### src/rtl/adc_frame_sched.sv
// ADC frame scheduler: decimates DRDY pulses, launches SPI frame reads, and publishes completed frames.
// Flags DRDY overruns and capture timeouts.
module adc_frame_sched #(
  parameter int unsigned TIMEOUT_CYCLES = 4096,
  parameter int unsigned CNT_W          = 32
) (
  input  logic             clk,
  input  logic             rst,
  input  logic             enable,
  input  logic             drdy_fall_pulse,
  input  logic [7:0]       decim,
  input  logic             spi_done,
  input  logic             status_clear,
  output logic             spi_start,
  output logic             frame_valid,
  output logic [CNT_W-1:0] frame_cnt,
  output logic             busy,
  output logic             overrun,
  output logic             timeout
);

  typedef enum logic [1:0] {
    S_IDLE    = 2'd0,
    S_WAIT    = 2'd1,
    S_START   = 2'd2,
    S_CAPTURE = 2'd3
  } state_t;

  localparam logic [15:0] TMR_LAST = 16'(TIMEOUT_CYCLES - 1);

  state_t      state;
  state_t      state_nxt;
  logic [7:0]  dcnt;
  logic [15:0] tmr;

  logic in_flight;
  logic accept;
  logic hit;
  logic done_evt;
  logic tmo_evt;
  logic ovr_evt;

  always_comb begin
    in_flight = (state == S_START) || (state == S_CAPTURE);
    accept    = (state == S_WAIT) && enable && drdy_fall_pulse;
    // Equality only: a lowered decim lets dcnt run on and wrap through 255.
    hit       = accept && (dcnt == decim);
    done_evt  = (state == S_CAPTURE) && spi_done;
    tmo_evt   = (state == S_CAPTURE) && !spi_done && (tmr == TMR_LAST);
    ovr_evt   = in_flight && drdy_fall_pulse;
  end

  // State register
  always_ff @(posedge clk) begin
    if (rst) begin
      state <= S_IDLE;
    end else begin
      state <= state_nxt;
    end
  end

  // Next-state logic
  always_comb begin
    state_nxt = state;
    case (state)
      S_IDLE: begin
        if (enable) state_nxt = S_WAIT;
      end
      S_WAIT: begin
        if (!enable)  state_nxt = S_IDLE;
        else if (hit) state_nxt = S_START;
      end
      S_START: begin
        state_nxt = S_CAPTURE;
      end
      S_CAPTURE: begin
        if (done_evt || tmo_evt) state_nxt = enable ? S_WAIT : S_IDLE;
      end
      default: state_nxt = S_IDLE;
    endcase
  end

  // State-decoded outputs
  always_comb begin
    spi_start = (state == S_START);
    busy      = in_flight;
  end

  always_ff @(posedge clk) begin
    if (rst) begin
      dcnt        <= 8'd0;
      tmr         <= 16'd0;
      frame_cnt   <= '0;
      frame_valid <= 1'b0;
      overrun     <= 1'b0;
      timeout     <= 1'b0;
    end else begin
      frame_valid <= done_evt;
      if (done_evt) frame_cnt <= frame_cnt + CNT_W'(1);

      if (state == S_IDLE) begin
        dcnt <= 8'd0;
      end else if (state == S_WAIT) begin
        if (!enable)     dcnt <= 8'd0;
        else if (hit)    dcnt <= 8'd0;
        else if (accept) dcnt <= dcnt + 8'd1;
      end

      if (state == S_START) begin
        tmr <= 16'd0;
      end else if ((state == S_CAPTURE) && !spi_done) begin
        tmr <= tmr + 16'd1;
      end

      // A set event in the same cycle as status_clear keeps the flag high.
      if (ovr_evt)           overrun <= 1'b1;
      else if (status_clear) overrun <= 1'b0;

      if (tmo_evt)           timeout <= 1'b1;
      else if (status_clear) timeout <= 1'b0;
    end
  end

endmodule

### config.mk
export PLATFORM = ihp-sg13g2
export DESIGN_NAME = adc_frame_sched
export DESIGN_NICKNAME = d
export VERILOG_FILES = /design/src/rtl/adc_frame_sched.sv
export SDC_FILE = /design/constraint.sdc
export NUM_CORES = 1
export LEC_CHECK = 0
export ABC_AREA = 1
export ABC_CLOCK_PERIOD_IN_PS = 2100
export BUFFER_PORTS_ARGS = -buffer_cell sg13g2_buf_4
export CAP_MARGIN = 10
export CORE_ASPECT_RATIO = 0.8
export CORE_UTILIZATION = 44
export DETAILED_ROUTE_END_ITERATION = 10
export PLACE_DENSITY = 0.66
export REMOVE_ABC_BUFFERS = 1
export SYNTH_ARGS = -nofsm -noshare
export SYNTH_HDL_FRONTEND = slang
export SYNTH_SLANG_ARGS = --single-unit
### constraint.sdc
create_clock -name clk -period 2.1 [get_ports clk]
set_clock_uncertainty 0.1 [all_clocks]
set_input_delay 0.42 -clock clk [delete_from_list [all_inputs] [get_ports clk]]
set_output_delay 0.42 -clock clk [all_outputs]
set_load 0.01 [all_outputs]
# --- Word-level counts from Yosys, hierarchy flattened ---
# Index checks and enable logic that the tools add are counted.
op_classes:
  reduce_logical: 17
  muxes: 12
  n_eq_ne: 9
  addsub: 3
ops:
  columns: ["operator", "count"]
  rows:
  - ["adder 32 x 1 -> 32 bit (second input constant)", 1]
  - ["two-way mux 8 bit", 3]
  - ["adder 16 x 1 -> 16 bit (second input constant)", 1]
  - ["== test 16 x 12 -> 1 bit (second input constant)", 1]
  - ["adder 8 x 1 -> 8 bit (second input constant)", 1]
  - ["== test 8 bit", 1]
  - ["two-way mux 2 bit", 4]
  - ["one-hot mux 2 bit (4 select lines)", 1]
  - ["logical AND 1 bit", 7]
  - ["== test 2 bit (second input constant)", 2]
  - ["two-way mux 1 bit", 4]
  - ["nonzero test 2 bit", 2]
  - ["OR reduction 2 bit", 2]
  - ["!= test 3 x 1 -> 1 bit (second input constant)", 1]
  - ["!= test 3 bit (second input constant)", 1]
  - ["AND reduction 3 bit", 1]
  - ["== test 2 x 1 -> 1 bit (second input constant)", 1]
  - ["logical NOT 2 bit", 1]
  - ["logical OR 1 bit", 2]
  - ["!= test 2 x 1 -> 1 bit (second input constant)", 1]
  - ["!= test 2 bit (second input constant)", 1]
  - ["AND reduction 2 bit", 1]
  - ["logical NOT 1 bit", 1]
totals:
  out_inout_bits: 37
  register_bits: 61
  input_bits: 14
  wordCells: 48

# --- Logic depth before layout (Yosys ltp) ---
# Gate-level depths: netlist of run 1.
logic_depth:
  word_depth: 7
  depth_mapped: 11
  depth_no_buf: 11

# --- Least setup slack after synthesis of run 1 ---
# Ideal clock, no wire load.
synth_timing:
  kind: "input port to flip-flop"
  from: "in spi_done"
  to: "reg frame_cnt[26]"
  path_stages: 9
  arrival_time_ns: 1.359
  setup_slack_ns: 0.521
  setup_time_ns: 0.119
  required_ns: 1.881
  path_cell_list: "inv_8 -> nor2_2 -> nand3_1 -> nor3_2 -> nand4_1 -> nor3_2 -> nand2_1 -> nand2_1 -> nor2b_2"
synth_via:
  elab_chain_len: 1
synth_lines:
  columns: ["element", "line_no", "text"]
  rows:
  - ["start, declared", "12", "input logic spi_done,"]
  - ["logical AND 1 bit", "48", "done_evt = (state == S_CAPTURE) && spi_done;"]
  - ["end signal, assigned", "99", "if (done_evt) frame_cnt <= frame_cnt + CNT_W'(1);"]
  - ["end, declared", "16", "output logic [CNT_W-1:0] frame_cnt,"]
# No other way between the ends.
# A chain may end at the register's enable or synchronous reset.

# --- Worst setup path after layout of run 1 ---
layout_timing:
  from: "reg state[0]"
  to: "reg frame_cnt[31]"
layout_via:
  elab_chain_len: 2
layout_lines:
  columns: ["element", "line_no", "text"]
  rows:
  - ["start, declared", "31", "state_t state;"]
  - ["start signal, assigned", "58", "state <= state_nxt;"]
  - ["== test 2 bit", "48", null]
  - ["logical AND 1 bit", "48", null]
# No other way between the ends.

==> results of run 1 <==
## Yosys cell counts
master    count  area share
nor4_2        2      0.0079
nor2b_1      17       0.028
nand2_1      58       0.076
and2_1        1      0.0016
inv_8         1      0.0033
nand2b_2      1      0.0026
inv_1        51       0.050
buf_1         5      0.0065
nand4_1       6       0.012
nand2b_1      2      0.0033
a22oi_1       1      0.0020
nand3b_1      1      0.0023
tiehi         1      0.0013
o21ai_1       4      0.0065
nor3_1       47       0.077
xor2_1        3      0.0079
nor2_1       59       0.077
nor4_1        4      0.0079
nor2b_2       2      0.0046
nand3_1       8       0.013
dfrbpq_1     61        0.54
nand2_2       3      0.0059
nor3_2        5       0.015
nor2_2        2      0.0039
a21oi_1      20       0.033
xnor2_1       5       0.013
## routing by layer
| metal | share of wire | up-vias | GRT usage | wire length, microns |
|---|---|---|---|---|
| Metal3 | 0.44 | 14 | 0.09967 | 3988 |
| Metal1 | - | 1443 | - | - |
| Metal2 | 0.56 | 1050 | 0.1513 | 5015 |
| Metal5 | 0 | - | 0 | 0 |
| Metal4 | 0.0033 | 0 | 0 | 30 |
## worst max-delay path: stages, from the launching register on
cell	delay, ps
dfrbpq_1	240
nand2_2	70
nor2_2	100
nand3_1	160
nor3_2	170
nand2_1	150
nor2_2	100
nand3_1	120
nor2b_1	130
nand2_1	70
nand2_1	40
nor2_1	40
## per-stage QoR
step	worst slack, ps	std cells	hold WS [ps]
after floorplan	521.0	425	164.4
after global placement	338.4	487	180.1
after detailed placement	269.4	487	184.7
after CTS	488.0	507	173.3
after global routing	311.0	507	183.0
final	502.8	507	184.5
## path summary, 6_finish.rpt
kind                                      end            start
worst max-delay path            frame_cnt[31]         state[0]
worst min-delay path                  overrun  drdy_fall_pulse
worst max register to register  frame_cnt[31]         state[0]
worst min register to register        tmr[12]          tmr[12]
## cell usage in the layout, fill, tap and decap left out, types with 2 or more instances in the layout
cell type   n
buf_1      12
xor2_1      3
o21ai_1     4
nor4_1      4
nand2_1    58
nand4_1     6
xnor2_1     5
nor2b_2     2
nand2b_1    2
tiehi      61
nor2b_1    17
nand3_1     8
buf_4      51
buf_8      16
nor3_1     47
nand2_2     3
a21oi_1    20
nor2_2      2
nor3_2      5
dfrbpq_1   61
nor4_2      2
inv_1      54
nor2_1     59
## flip-flops by register name (all words and copies together), names as in the netlist
name,flops
tmr,16
overrun,1
dcnt,8
state,2
frame_valid,1
timeout,1
frame_cnt,32
## power breakdown
part	internal [mW]	switching, mW
Sequential	1.58	0.00458
Clock	0.577	0.325
Combinational	0.0295	0.0523
## layout make-up
type / count / area share
Inverter: 52 / 0.04129
Tie cell: 61 / 0.06180
Clock inverter: 3 / 0.002280
Sequential cell: 61 / 0.4172
Multi-Input combinational cell: 251 / 0.3093
Timing Repair Buffer: 62 / 0.1135
Clock buffer: 17 / 0.05471
## cell families (layout without fill, tap and decap cells)
group                     Yosys count  after routing  synth area share
DFF                                61             61            0.5391
xor gates and xnor gates            8              8           0.02095
AOI/OAI and AO/OA                  25             25           0.04124
buffers and inverters              57            134           0.05990
and+or+nand+nor                   218            218            0.3375
other                               1             61          0.001309
==> run metrics, run 1 <==
status complete, but fails checks; failing checks max-fanout violations; syn_area_per_cell 14.98 sq um; Final ANT Viol Nets 0; Setup TNS 0 ps; CP endpoint kind register; TritonCTS clock tree done; Post-DP Area 6755 sq um; share of layout cells above drive strength 1 0.1637; final core utilization 0.5840; num ports 51; period utilization 0.7606; area of the mapped netlist 5543 sq um; fmax 0.6261 GHz; Well Taps 0; num rows 26; # DRC 0; 1st-pass router iterations 4; CTS clock-pin slew for the worst setup and hold paths 30 ps; worst slew pin tran 247.8 ps; Gate Count Post-Synth 370; Avg WL per Cell 17.82 microns; critical path class reg -> reg; Ant. Diodes 0; Layout area overhead 29.23%; Global Route Usage Sum 0.06099; worst reg-to-reg setup slack 500 ps; Worst Reg-to-Reg Cells 11; root buf cell buf_4; setup bufs post-CTS 0; vias in the first global route 2619; number of max-cap violations 0; clock buffer depth 2; Hold Path Class in -> reg; routed vias/inst 4.945; post-DP HPWL 7329 microns; Die ar. 21730 sq um; Num CTS Buffers 17; Worst Hold Depth 3; #FFs+latches synth 61; Pwr Total 2.567 mW; Peak supply drop 0.005703 V; crit path DAT 1710 ps; CTS Hold Buffers Added 0; Layout fillers 698; Worst-Skew Late Latency 330 ps; Tmin final 1597 ps; via count 2507; Die Y 135.4 microns; Critical Path RT 2220 ps; Synthesis Warnings 1; 1st-iter DRT viols 107; Worst slew margin 0.9012; multi-input logic area 2215 sq um; Core ar. 12270 sq um; Distinct cells, synth 26; largest net degree at the start of global routing 17; cts repair resizes 0; RSZ-0062 raised after global routing false; endpoints failing setup 0; max-slew violations 0; leakage power 349.0 nW; first-pass GRT wire length 14820 microns; fin area 7163 sq um; WL final 9034 microns; endpoints failing hold 0; CP max FO 6; Starting Density 0.4519; H-tree depth 4; Die Wd 160.5 microns; CTS Sinks 61; Sequential Area 2988 sq um; antenna violations before repair 0; grt ovf 0; Final nets 520; PortBufs 50; Pwr per Cell Area 358.4 nW/um^2; GP Congestion 0.4725; startpoint class of the critical path register; max-fanout violation count 1; sequential area share after synthesis 0.5391
Power figures use the tool's default switching activity.
==> run 2, diff against run 1 <==
--- a/config.mk
+++ b/config.mk
@@ -6,7 +6,7 @@
 export NUM_CORES = 1
 export LEC_CHECK = 0
 export ABC_AREA = 1
-export ABC_CLOCK_PERIOD_IN_PS = 2100
+export ABC_CLOCK_PERIOD_IN_PS = 1650
 export BUFFER_PORTS_ARGS = -buffer_cell sg13g2_buf_4
 export CAP_MARGIN = 10
 export CORE_ASPECT_RATIO = 0.8
==> constraint.sdc (replaced) <==
create_clock -name clk -period 1.65 [get_ports clk]
set_clock_uncertainty 0.1 [all_clocks]
set_input_delay 0.33 -clock clk [delete_from_list [all_inputs] [get_ports clk]]
set_output_delay 0.33 -clock clk [all_outputs]
set_load 0.01 [all_outputs]
==> run 2 against run 1 <==
Effect of this change: the flow still finishes with violations (max-fanout violations); clock-buffer cell count did not move; register-to-register slack worse by 320 ps; final area rose by 2.0%; hold slack got worse by 110 ps.
==> run metrics, run 2 (synthesis gave the netlist of run 1 again) <==
crit-path max cell delay 230 ps; GR Util Metal3 0.09919; endpoints failing setup 0; Largest regs frame_cnt (32), tmr (16), dcnt (8); CP max FO 5; Tmin final 1486 ps; largest net degree at the start of global routing 17; crit path buf inv count 3; 1st-iter DRT viols 131; Metal4 global-route usage 0; period utilization 0.9003; Final nets 538; Die ar. 21730 sq um; Avg WL per Cell 17.62 microns; crit path DAT 1060 ps; Hold Slack 71.30 ps; H-tree depth 4; worst slew pin tran 211.8 ps; status complete, but fails checks; CP endpoint kind output pin; largest register by flop count frame_cnt; Worst Hold End state[1]; Worst-Skew Late Latency 330 ps; routed vias/inst 5.002; Critical-path top delay cell dfrbpq_1; critical-path cell list buf_1, inv_1, nor2_1, buf_4; via count 2626; first-pass GRT wire length 14960 microns; vias in the first global route 2631; 1st-pass router iterations 4; TritonCTS clock tree done; Well Taps 0; antenna violations before repair 0; max-slew violations 0; max FFs per register 32; hold path startpoint rst; failing checks max-fanout violations; Metal2 Use GR 0.1511; Final ANT Viol Nets 0; setup bufs post-CTS 0; num ports 51; Peak supply drop 0.01053 V; num rows 26; Worst slew margin 0.9155; worst reg-to-reg setup slack 180 ps; CTS Sinks 61; WL final 9249 microns; Layout area overhead 31.85%; worst r2r dst frame_cnt[31]; grt ovf 0; Ant. Diodes 0; Die Y 135.4 microns; root buf cell buf_4; max-fanout violation count 1; setup slack after layout 164.5 ps; worst reg2reg startpoint state[0]; number of max-cap violations 0; leakage power 346.5 nW; CP top delay family buffers and inverters; endpoints failing hold 0; Worst Hold Depth 2; GRT Max-Usage Layer Metal2; CTS Hold Buffers Added 0; Global Route Usage Sum 0.06081; Pwr per Cell Area 448.3 nW/um^2; pre-CTS WS 61.89 ps; Worst Reg-to-Reg Cells 12; Core ar. 12270 sq um; clock buffer depth 2; # DRC 0; CTS clock-pin slew for the worst setup and hold paths 30 ps; startpoint class of the critical path register; Starting Density 0.4519; post-DP HPWL 7533 microns; GP Congestion 0.4731; share of layout cells above drive strength 1 0.1619; Hold Path Class in -> reg; fmax 0.6732 GHz; PortBufs 50; Setup TNS 0 ps; Pwr Total 3.276 mW; Die Wd 160.5 microns; critical path class reg -> out; Critical Path RT 1220 ps; most frequent cells in the layout 61 x dfrbpq_1, 61 x tiehi, 59 x nor2_1; Num CTS Buffers 17
-- run 2: cell types whose count changed in the layout (fill, tap and decap cells not counted), sizes merged --
cell | previous run | this run
buf | 79 | 97
-- run 2: metrics by stage --
stage | instance area (sq um) | cells | utilization
3_3_place_gp | 6886 | 505 | 0.5614
5_1_grt | 7308 | 525 | 0.5959
2_1_floorplan | 5942 | 425 | -
4_1_cts | 7294 | 525 | 0.5947
6_report | 7308 | 525 | 0.5959
3_5_place_dp | 6886 | 505 | 0.5614
-- run 2: power breakdown --
| part | switching (mW) | internal [mW] |
|---|---|---|
| Clock | 0.421 | 0.734 |
| Combinational | 0.0676 | 0.0390 |
| Sequential | 0.00469 | 2.01 |
-- run 2: area by class of cell --
type / instances / area, sq um
clock buffer: 17 / 391.9
clock inverter: 3 / 16.33
fill: 676 / 4957
inverter: 52 / 295.7
multi-input combinational: 251 / 2230
sequential: 61 / 2988
tie: 61 / 442.7
timing repair buffer: 80 / 943.5
-- run 2: worst max path at each step --
stage,endpoint,depth (start not counted),from,slack (ps)
global placement,tmr[9],11,spi_done,120
CTS,spi_start,4,state[1],130
detailed placement,frame_cnt[19],12,spi_done,60
global route,frame_cnt[31],12,state[0],-3
floorplan,frame_cnt[26],9,spi_done,160
finish,spi_start,4,state[1],160
-- run 2: routing by layer --
layer / up-vias / wire length [microns]
Metal5: - / 0
Metal3: 31 / 4136
Metal4: 0 / 149
Metal2: 1108 / 4963
Metal1: 1487 / -
-- run 2: repair_timing --
action	4_1_cts	5_1_grt
gates resized for setup	0	2
endpoints found under the setup margin	0	4
hold endpoints to repair	0	0
==> run 3, diff against run 2 <==
--- a/config.mk
+++ b/config.mk
@@ -5,7 +5,7 @@
 export SDC_FILE = /design/constraint.sdc
 export NUM_CORES = 1
 export LEC_CHECK = 0
-export ABC_AREA = 1
+export ABC_AREA = 0
 export ABC_CLOCK_PERIOD_IN_PS = 1650
 export BUFFER_PORTS_ARGS = -buffer_cell sg13g2_buf_4
 export CAP_MARGIN = 10
==> run 3 against run 2 <==
Effect of this change: the flow still finishes with violations (max-fanout violations); total power fell by 1.8%; critical path depth up 2; critical path type is now reg -> reg; non-clock buffer count fell by 5; wire length grew 3.4%.
==> run metrics, run 3 <==
Global Route Usage Sum 0.06345; Well Taps 0; cts repair resizes 0; Die Wd 161.2 microns; first-pass GRT wire length 15570 microns; Logic pwr share 0.022; vias in the first global route 2562; setup bufs post-CTS 0; num ports 51; dominant cells by area after synthesis dfrbpq_1 53%, xor2_1 9.1%, nor2_1 7.3%; Hold Path Class in -> reg; most frequent cells in the layout 61 x dfrbpq_1, 61 x tiehi, 56 x nor2_1; Placed Cells 441; Gate Count Post-Synth 318; grt ovf 0; Avg WL per Cell 20.71 microns; crit path buf inv count 1; crit path DAT 1630 ps; Sequential Area 2988 sq um; Largest regs frame_cnt (32), tmr (16), dcnt (8); Hold Slack 74.74 ps; Pwr Total 3.218 mW; root buf cell buf_4; failing checks max-fanout violations; Distinct cells, synth 31; Starting Density 0.4533; period utilization 0.9268; num rows 26; Layout area overhead 29.27%; sw frac 0.1411; Worst slew margin 0.8424; Num CTS Buffers 17; routed vias/inst 5.240; Non-Filler Instances 462; Core ar. 12360 sq um; syn_area_per_cell 17.62 sq um; area fraction of the dominant cell type after synthesis 0.5334; top cells by instance count after synthesis 61 x dfrbpq_1, 56 x nor2_1, 35 x xor2_1; H-tree depth 4; Main synth FF type dfrbpq_1; hold path startpoint rst; Ant. Diodes 0; CP endpoint kind register; largest register by flop count frame_cnt; CTS Sinks 61; leakage power 359.6 nW; TritonCTS clock tree done; share of layout cells above drive strength 1 0.1537; endpoints failing hold 0; Clk pwr share 0.355; Top cell by count, worst path or3_1; Worst-Skew Late Latency 330 ps; via count 2421; #FFs+latches synth 61; worst slew pin tran 395.2 ps; CTS Hold Buffers Added 0; P_sw 0.4542 mW; Layout fillers 663; CP top delay family simple AND/OR/NAND/NOR gates; WL final 9568 microns; RSZ-0062 raised after global routing false; CTS clock-pin slew for the worst setup and hold paths 30 ps; sequential area share after synthesis 0.5334; Die ar. 21910 sq um; max-slew violations 0; max FFs per register 32; # DRC 0; internal power 2.763 mW; Final nets 475; Die Y 135.9 microns; critical path class reg -> reg; Peak supply drop 0.005010 V; Critical-path top delay cell or4_1; Setup TNS 0 ps; post-DP HPWL 7470 microns; 1st-iter DRT viols 142; fmax 0.6539 GHz; CP max FO 8; Worst Setup SP frame_cnt[2]; most common cell in the netlist dfrbpq_1; Pwr per Cell Area 444.3 nW/um^2; clock buffer depth 2; Tmin final 1529 ps; max-fanout violation count 1; number of max-cap violations 0; endpoints failing setup 0; antenna violations before repair 0; multi-input logic area 2435 sq um; crit-path max cell delay 280 ps; critical-path cell list nand4_1, or4_1, or3_1, buf_1, or3_1, a21oi_1; 1st-pass router iterations 4; Synthesis Warnings 1; leading area contributor after synthesis dfrbpq_1; Seq pwr share 0.623; status complete, but fails checks; GP Congestion 0.5114; worst reg2reg startpoint frame_cnt[2]; area of the mapped netlist 5603 sq um; Critical Path RT 1750 ps; startpoint class of the critical path register; largest net degree at the start of global routing 17; Final ANT Viol Nets 0; PortBufs 50
## run 3: cell types whose count changed after synthesis, moves of 11 or more
| cell | delta |
|---|---|
| nor3_1 | -43 |
| nor2b_1 | -14 |
| or3_1 | +12 |
| nand2_1 | -37 |
| nand4_1 | +11 |
| xor2_1 | +32 |
| inv_1 | -41 |
| xnor2_1 | +13 |
## run 3: power by group through the flow
stage	Combinational (mW)	Sequential, mW	Clock, mW
6_report	0.0700	2.00	1.14
5_1_grt	0.0789	2.00	1.24
4_1_cts	0.0682	2.00	1.17
3_5_place_dp	0.0679	2.02	0
3_3_place_gp	0.0670	2.02	0
2_1_floorplan	0.0293	2.02	0
## run 3: layout make-up
cell class,count,share of cell area
flip-flops and latches,61,0.4126
multi-input cells,235,0.3362
repair buffers,75,0.1263
tie cells,61,0.06112
clock buffers,17,0.05411
inverters,10,0.007515
clock inverters,3,0.002255
## run 3: through the flow
| stage | worst slack, ps | util | cell area [sq um] |
|---|---|---|---|
| final | 120.8 | 0.5860 | 7243 |
| after global routing | 12.54 | 0.5860 | 7243 |
| after global placement | 65.31 | 0.5518 | 6820 |
| after floorplan | 146.7 | - | 5920 |
| after detailed placement | -50.69 | 0.5518 | 6820 |
| after CTS | 90.51 | 0.5849 | 7229 |
## run 3: routing by layer
layer / vias up / wire length [microns] / track usage
Metal1: 1361 / - / -
Metal2: 1040 / 5204 / 0.1575
Metal3: 20 / 4280 / 0.1030
Metal4: 0 / 84 / 0.0006466
Metal5: - / 0 / 0
## run 3: cell families (layout without fill, tap and decap cells)
group                     Yosys count  after routing  share of synthesized area
xor gates and xnor gates           53             53                     0.1373
AOI/OAI and AO/OA                  29             29                    0.04921
other                               1             61                   0.001295
DFF                                61             61                     0.5334
buffers and inverters              21            105                    0.03076
and+or+nand+nor                   153            153                     0.2481
## run 3: final timing paths
path | end | slack, ps | depth (start not counted)
max | frame_cnt[25] | 120 | 6
min | timeout | 70 | 2
max reg2reg | frame_cnt[25] | 120 | 6
min reg2reg | timeout | 210 | 2
